### src/rtl/lidar_codec_pkg.sv
// rtl/lidar_codec_pkg.sv - shared LiDAR codec constants, frame layout and writer state type
package lidar_codec_pkg;

    localparam int N_POINTS          = 4;
    localparam int SYMBOLS_PER_POINT = 6;
    localparam int SYMBOL_WIDTH      = 16;
    localparam int FRAME_WIDTH       = 512;
    localparam int PAYLOAD_WIDTH     = N_POINTS * SYMBOLS_PER_POINT * SYMBOL_WIDTH;

    // Frame field offsets
    localparam int PAYLOAD_LSB = 0;
    localparam int COUNT_LSB   = 384;
    localparam int SIZE_LSB    = 400;
    localparam int SIZE_WIDTH  = 10;
    localparam int CRC_LSB     = 496;

    localparam logic [15:0] CRC_POLY   = 16'h1021;
    localparam logic [15:0] CRC_INIT   = 16'hFFFF;
    localparam logic [15:0] MODE_DELTA = 16'h0000;
    localparam logic [15:0] MODE_RAW   = 16'h0001;

    typedef enum logic [2:0] {
        ST_ACCEPT,
        ST_SER,
        ST_PAD,
        ST_HDR,
        ST_OUT
    } writer_state_t;

endpackage

### src/rtl/lidar_bitstream_writer_if.sv
// rtl/lidar_bitstream_writer_if.sv - point input and frame output handshake bundle
interface lidar_bitstream_writer_if;
    import lidar_codec_pkg::*;

    logic                    in_valid;
    logic                    in_ready;
    logic signed [15:0]      in_x;
    logic signed [15:0]      in_y;
    logic signed [15:0]      in_z;
    logic [31:0]             in_attr;
    logic                    flush;
    logic                    out_valid;
    logic                    out_ready;
    logic [FRAME_WIDTH-1:0]  compressed_data;

    // Point source / frame sink side
    modport master (
        output in_valid, in_x, in_y, in_z, in_attr, flush, out_ready,
        input  in_ready, out_valid, compressed_data
    );

    // Writer side
    modport slave (
        input  in_valid, in_x, in_y, in_z, in_attr, flush, out_ready,
        output in_ready, out_valid, compressed_data
    );

endinterface

### src/rtl/crc16_word.sv
// rtl/crc16_word.sv - combinational CRC-16-CCITT update over one 16-bit word, MSB first
module crc16_word
    import lidar_codec_pkg::*;
(
    input  logic [15:0] crc_in,
    input  logic [15:0] data_word,
    output logic [15:0] crc_out
);

    // Shift the word in one bit at a time, most significant bit first
    always_comb begin
        crc_out = crc_in;
        for (int i = 15; i >= 0; i--) begin
            if (crc_out[15] ^ data_word[i]) begin
                crc_out = {crc_out[14:0], 1'b0} ^ CRC_POLY;
            end else begin
                crc_out = {crc_out[14:0], 1'b0};
            end
        end
    end

endmodule

### src/rtl/lidar_bitstream_writer.sv
// rtl/lidar_bitstream_writer.sv - delta-predicts points into symbols and packs 4-point CRC frames
module lidar_bitstream_writer
    import lidar_codec_pkg::*;
(
    input  logic                     clk,
    input  logic                     reset,
    lidar_bitstream_writer_if.slave  bus,
    output logic [15:0]              raw_mode_count
);

    writer_state_t             state;
    logic                      in_ready_q;
    logic                      out_valid_q;
    logic [FRAME_WIDTH-1:0]    frame_q;
    logic [PAYLOAD_WIDTH-1:0]  payload;
    logic [15:0]               crc;
    logic [2:0]                pt_cnt;
    logic [4:0]                widx;
    logic [2:0]                sub;
    logic [95:0]               pt_syms;
    logic [15:0]               prev_x, prev_y, prev_z;
    logic                      flush_pend;

    logic [16:0]               res_x, res_y, res_z;
    logic                      fits;
    logic [95:0]               point_syms;
    logic [15:0]               crc_word;
    logic [15:0]               crc_next;
    logic [15:0]               point_count;
    logic [SIZE_WIDTH-1:0]     data_size;
    logic [FRAME_WIDTH-1:0]    frame_next;

    assign bus.in_ready        = in_ready_q;
    assign bus.out_valid       = out_valid_q;
    assign bus.compressed_data = frame_q;

    assign point_count = {13'b0, pt_cnt};
    assign data_size   = 10'(pt_cnt) * 10'd96;

    // Residuals in 17 bits; a point is sent raw if any residual overflows 16 bits
    always_comb begin
        res_x = {bus.in_x[15], bus.in_x} - {prev_x[15], prev_x};
        res_y = {bus.in_y[15], bus.in_y} - {prev_y[15], prev_y};
        res_z = {bus.in_z[15], bus.in_z} - {prev_z[15], prev_z};
        fits  = (res_x[16] == res_x[15]) && (res_y[16] == res_y[15]) && (res_z[16] == res_z[15]);
        if (fits) begin
            point_syms = {bus.in_attr, res_z[15:0], res_y[15:0], res_x[15:0], MODE_DELTA};
        end else begin
            point_syms = {bus.in_attr, bus.in_z, bus.in_y, bus.in_x, MODE_RAW};
        end
    end

    // Word fed to the CRC this cycle: point symbol, padding zero, or header field
    always_comb begin
        crc_word = 16'h0000;
        case (state)
            ST_SER:  crc_word = pt_syms[{sub, 4'b0000} +: SYMBOL_WIDTH];
            ST_HDR:  crc_word = (sub == 3'd0) ? point_count : {6'b0, data_size};
            default: crc_word = 16'h0000;
        endcase
    end

    crc16_word u_crc (
        .crc_in    (crc),
        .data_word (crc_word),
        .crc_out   (crc_next)
    );

    // Final frame image, captured on the last header cycle
    always_comb begin
        frame_next = '0;
        frame_next[PAYLOAD_LSB +: PAYLOAD_WIDTH] = payload;
        frame_next[COUNT_LSB +: 16]              = point_count;
        frame_next[SIZE_LSB +: SIZE_WIDTH]       = data_size;
        frame_next[CRC_LSB +: 16]                = crc_next;
    end

    // Frame assembly state machine
    always_ff @(posedge clk) begin
        if (reset) begin
            state          <= ST_ACCEPT;
            in_ready_q     <= 1'b0;
            out_valid_q    <= 1'b0;
            frame_q        <= '0;
            payload        <= '0;
            crc            <= CRC_INIT;
            pt_cnt         <= 3'd0;
            widx           <= 5'd0;
            sub            <= 3'd0;
            pt_syms        <= '0;
            prev_x         <= 16'd0;
            prev_y         <= 16'd0;
            prev_z         <= 16'd0;
            flush_pend     <= 1'b0;
            raw_mode_count <= 16'd0;
        end else begin
            case (state)
                ST_ACCEPT: begin
                    in_ready_q <= 1'b1;
                    if (bus.in_valid && in_ready_q) begin
                        pt_syms    <= point_syms;
                        prev_x     <= bus.in_x;
                        prev_y     <= bus.in_y;
                        prev_z     <= bus.in_z;
                        flush_pend <= bus.flush;
                        sub        <= 3'd0;
                        in_ready_q <= 1'b0;
                        state      <= ST_SER;
                        if (!fits && raw_mode_count != 16'hFFFF) begin
                            raw_mode_count <= raw_mode_count + 16'd1;
                        end
                    end else if (bus.flush && pt_cnt != 3'd0) begin
                        in_ready_q <= 1'b0;
                        state      <= ST_PAD;
                    end
                end
                ST_SER: begin
                    payload[{widx, 4'b0000} +: SYMBOL_WIDTH] <= crc_word;
                    crc  <= crc_next;
                    widx <= widx + 5'd1;
                    sub  <= sub + 3'd1;
                    if (sub == 3'(SYMBOLS_PER_POINT - 1)) begin
                        pt_cnt     <= pt_cnt + 3'd1;
                        sub        <= 3'd0;
                        flush_pend <= 1'b0;
                        if (pt_cnt == 3'(N_POINTS - 1)) begin
                            state <= ST_HDR;
                        end else if (flush_pend) begin
                            state <= ST_PAD;
                        end else begin
                            in_ready_q <= 1'b1;
                            state      <= ST_ACCEPT;
                        end
                    end
                end
                ST_PAD: begin
                    crc  <= crc_next;
                    widx <= widx + 5'd1;
                    if (widx == 5'(N_POINTS * SYMBOLS_PER_POINT - 1)) begin
                        sub   <= 3'd0;
                        state <= ST_HDR;
                    end
                end
                ST_HDR: begin
                    crc <= crc_next;
                    sub <= sub + 3'd1;
                    if (sub == 3'd1) begin
                        frame_q     <= frame_next;
                        out_valid_q <= 1'b1;
                        sub         <= 3'd0;
                        state       <= ST_OUT;
                    end
                end
                ST_OUT: begin
                    if (bus.out_ready) begin
                        out_valid_q <= 1'b0;
                        frame_q     <= '0;
                        payload     <= '0;
                        crc         <= CRC_INIT;
                        pt_cnt      <= 3'd0;
                        widx        <= 5'd0;
                        prev_x      <= 16'd0;
                        prev_y      <= 16'd0;
                        prev_z      <= 16'd0;
                        in_ready_q  <= 1'b1;
                        state       <= ST_ACCEPT;
                    end
                end
                default: begin
                    state <= ST_ACCEPT;
                end
            endcase
        end
    end

endmodule

### src/flat_wrapper.sv
// flat-port wrapper written by rule: the top's interface ports become plain ports
module lidar_bitstream_writer_flat import lidar_codec_pkg::*;
  (clk, reset, raw_mode_count, bus_in_valid, bus_in_x, bus_in_y, bus_in_z, bus_in_attr, bus_flush, bus_out_ready, bus_in_ready, bus_out_valid, bus_compressed_data);
  lidar_bitstream_writer_if bus_i ();
  input  logic clk;
  input  logic reset;
  output logic [15:0] raw_mode_count;
  input wire logic [$bits(bus_i.in_valid)-1:0] bus_in_valid;
  input wire logic [$bits(bus_i.in_x)-1:0] bus_in_x;
  input wire logic [$bits(bus_i.in_y)-1:0] bus_in_y;
  input wire logic [$bits(bus_i.in_z)-1:0] bus_in_z;
  input wire logic [$bits(bus_i.in_attr)-1:0] bus_in_attr;
  input wire logic [$bits(bus_i.flush)-1:0] bus_flush;
  input wire logic [$bits(bus_i.out_ready)-1:0] bus_out_ready;
  output wire logic [$bits(bus_i.in_ready)-1:0] bus_in_ready;
  output wire logic [$bits(bus_i.out_valid)-1:0] bus_out_valid;
  output wire logic [$bits(bus_i.compressed_data)-1:0] bus_compressed_data;
  assign bus_i.in_valid = bus_in_valid;
  assign bus_i.in_x = bus_in_x;
  assign bus_i.in_y = bus_in_y;
  assign bus_i.in_z = bus_in_z;
  assign bus_i.in_attr = bus_in_attr;
  assign bus_i.flush = bus_flush;
  assign bus_i.out_ready = bus_out_ready;
  assign bus_in_ready = bus_i.in_ready;
  assign bus_out_valid = bus_i.out_valid;
  assign bus_compressed_data = bus_i.compressed_data;
  lidar_bitstream_writer u_core (.clk(clk), .reset(reset), .bus(bus_i), .raw_mode_count(raw_mode_count));
endmodule
### config.mk
export PLATFORM = asap7
export DESIGN_NAME = lidar_bitstream_writer_flat
export DESIGN_NICKNAME = d
export VERILOG_FILES = /design/src/rtl/lidar_codec_pkg.sv /design/src/rtl/lidar_bitstream_writer_if.sv /design/src/rtl/crc16_word.sv /design/src/rtl/lidar_bitstream_writer.sv /design/src/flat_wrapper.sv
export SDC_FILE = /design/constraint.sdc
export NUM_CORES = 2
export LEC_CHECK = 0
export BUFFER_PORTS_ARGS = -buffer_cell BUFx2_ASAP7_75t_R
export CAP_MARGIN = 20
export CORE_MARGIN = 1.2
export CORE_UTILIZATION = 40
export CORNER = BC
export CTS_BUF_LIST = BUFx4_ASAP7_75t_R BUFx8_ASAP7_75t_R BUFx16f_ASAP7_75t_R
export CTS_CLUSTER_SIZE = 14
export DETAILED_ROUTE_END_ITERATION = 12
export HOLD_SLACK_MARGIN = 8.0
export PLACE_DENSITY = 0.69
export SYNTH_ARGS = -nofsm -noshare
export SYNTH_HDL_FRONTEND = slang
export SYNTH_SLANG_ARGS = --single-unit
### constraint.sdc
# times in ps, capacitances in fF
create_clock -name clk -period 1050 [get_ports clk]
set_input_delay 52.5 -clock clk [delete_from_list [all_inputs] [get_ports clk]]
set_output_delay 52.5 -clock clk [all_outputs]
set_load 0.5 [all_outputs]
==> out/metrics.yaml <==
clockBufferDepth: 3
synth_cells: 4284
cts_buffers: 79
synth-seq-cells: 969
via_per_inst: 7.956
setup_viol: 0
rsz0062_at_grt: "no"
p_sw_mw: 1.058
maxCapViolCount: 0
htree_levels: 3
p_per_area_mw_per_mm2: 5393
synth_common_cells: "DFFHQNx1, OAI22x1, INVx1"
die_w_microns: 41.57
gp_congestion: 0.5652
coreArea_sq_mm: 0.001520
synth_top_area_share: 0.4603
synth_area_sq_um: 613.8
wire_per_inst_microns: 3.174
clk_pin_slew_ps: 11
cp_max_fo: 76
max_slew.worst_pin.slew_ps: 356.4
finish.net_count: 4827
worstPathRequired_ps: 1117
hold_path_class: "in -> reg"
p_comb_frac: 0.237
clock_latency_ps: 87
finalMaxSlewViolations: 129
first_pass_iters: 4
final_area_sq_um: 676.7
cp.arrival_ps: 665
grt_pass1_vias: 36190
slew_headroom: -0.1138
drc_errors: 0
diodes: 0
grt.total_usage: 0.1086
path_class: "reg -> reg"
ant_nets: 0
start_util: 0.4038
clock_skew_ps: 13.94
end_kind: "flip-flop"
rows: 144
clock_sinks: 969
io_buffers: 510
start_kind: "flip-flop"
async_flop_share: 0
dp_slack_ps: 466.0
ys_top_cells_by_area: "DFFHQNx1, OAI22x1, AND2x2"
fillCellCount: 7077
root_buffer: "BUFx8"
leakage_nw: 411.3
final.setup.tns_ps: 0
grt_overflow: 0
grt_pass1_wl_microns: 23040
period_share: 0.5694
drive_above_1_share: 0.3647
ios: 615
dp.cells: 4840
hpwlAfterDp_microns: 11230
internal_power_mw: 2.591
grt_max_degree: 141
dieHeight_microns: 41.57
power_frac_seq: 0.429
hold_viol_final: 0
failed_checks: "max-slew violations"
yosysSeqAreaShare: 0.4603
post_dp_cell_area_sq_um: 637.1
synth_ff_type: "DFFHQNx1"
clkPwrFrac: 0.335
layoutNonFillerInstCount: 5105
cts_resized: 0
status: "complete, but fails checks"
synth_most_common_cell: "DFFHQNx1"
ys_warn_count: 1
wirelength_microns: 16200
peakVddDrop_mv: 2.401
fin_crit_ps: 597.8
setup_ws_ps: 452.2
p_sw_frac: 0.2900
synth_cell_types: 47
tritoncts: "done"
fp.dieArea_sq_mm: 0.001728
drtIter0Drc: 902
avgSynthCellArea_sq_um: 0.1433
vias: 40620
synth_top_area_cell: "DFFHQNx1"
area_growth_syn_to_layout_pct: 10.24
fmax_mhz: 1673
-- registers in the layout, indices dropped and copies added (netlist names), 3 cells and up --
name,flops
u_core.state,3
u_core.sub,3
u_core.pt_cnt,3
u_core.prev_z,16
u_core.prev_y,16
u_core.bus.compressed_data,407
u_core.pt_syms,81
u_core.widx,5
u_core.payload,384
u_core.prev_x,16
u_core.raw_mode_count,16
u_core.crc,16
-- power by group through the flow --
stage | sequential (mW) | clock (mW) | combinational, mW
floorplan | 1.58 | 0 | 0.781
global placement | 1.60 | 0 | 0.831
detailed placement | 1.60 | 0 | 0.837
CTS | 1.56 | 1.23 | 0.860
global route | 1.57 | 1.27 | 0.896
finish | 1.56 | 1.22 | 0.864
-- what timing repair did --
item | in CTS | in global routing
hold buffers | 177 | 0
setup buffers | 0 | 0
endpoints found under the hold margin | 126 | 0
-- cells in the final DEF, fill, tap and decap left out, types with 19 or more instances in the layout --
master	instances
AND2x2	468
AND3x1	65
AO21x1	127
AO22x1	53
AOI21x1	43
BUFx16f	73
BUFx2	686
DFFHQNx1	969
INVx1	532
MAJx2	39
NAND2x1	138
NOR2x1	109
OA211x2	86
OA21x2	57
OA22x2	66
OAI21x1	19
OAI22x1	723
OR2x2	52
OR3x1	53
TIELOx1	104
XNOR2x2	82
XOR2x2	49
-- per-layer routing --
| layer | GRT usage | routed length (microns) | vias up |
|---|---|---|---|
| M1 | - | - | 15070 |
| M2 | 0.2607 | 6456 | 22690 |
| M3 | 0.2145 | 7626 | 2402 |
| M4 | 0.03058 | 1586 | 456 |
| M5 | 0.02359 | 531 | 2 |
| M6 | 0 | 0 | 0 |
| M7 | 0 | 0 | - |
-- cell type report --
cell class / instances / area, sq um / area share
clock buffers: 82 / 24.99 / 0.03693
clock inverters: 6 / 1.706 / 0.002521
inverters: 536 / 23.53 / 0.03478
multi-input cells: 2323 / 273.6 / 0.4043
flip-flops and latches: 969 / 282.6 / 0.4176
well taps: 361 / 10.53 / 0.01556
tie cells: 104 / 4.549 / 0.006722
repair buffers: 724 / 55.23 / 0.08162
-- worst max-delay path, cell delays in order (launching register included) --
cell,delay [ps]
DFFHQNx1,67
NAND2x1,50
NOR2x1,50
NAND2x1,75
AND2x2,38
NAND2x2,50
BUFx6f,52
BUFx3,63
OAI22x1,20
-- logic make-up (layout without fill, tap and decap cells) --
logic type / after synthesis / count (layout) / share of synthesized area
AO/OA/AOI/OAI: 1211 / 1211 / 0.2644
buffers and inverters: 991 / 1348 / 0.09418
flip-flops: 969 / 969 / 0.4603
AND/OR/NAND/NOR: 924 / 924 / 0.1331
XOR/XNOR: 144 / 144 / 0.03793
adder cells (fa/ha/maj): 44 / 44 / 0.01000
other: 1 / 104 / 0.00007126
-- metrics by stage --
step	power (mW)	util	hold slack, ps
CTS	3.652	0.4452	8.034
floorplan	2.365	-	34.36
global placement	2.435	0.4174	34.63
finish	3.649	0.4452	15.52
global route	3.731	0.4452	9.250
detailed placement	2.442	0.4191	35.11
-- final timing paths --
| kind | start | endpoint | slack, ps | depth (start not counted) |
|---|---|---|---|---|
| min | bus_in_z[2] | u_core.pt_syms[50] | 16 | 4 |
| max reg2reg | u_core.state[1] | u_core.bus.compressed_data[253] | 452 | 8 |
| max | u_core.state[1] | u_core.bus.compressed_data[253] | 452 | 8 |
| min reg2reg | u_core.payload[96] | u_core.bus.compressed_data[96] | 24 | 1 |
Power figures use the tool's default switching activity.
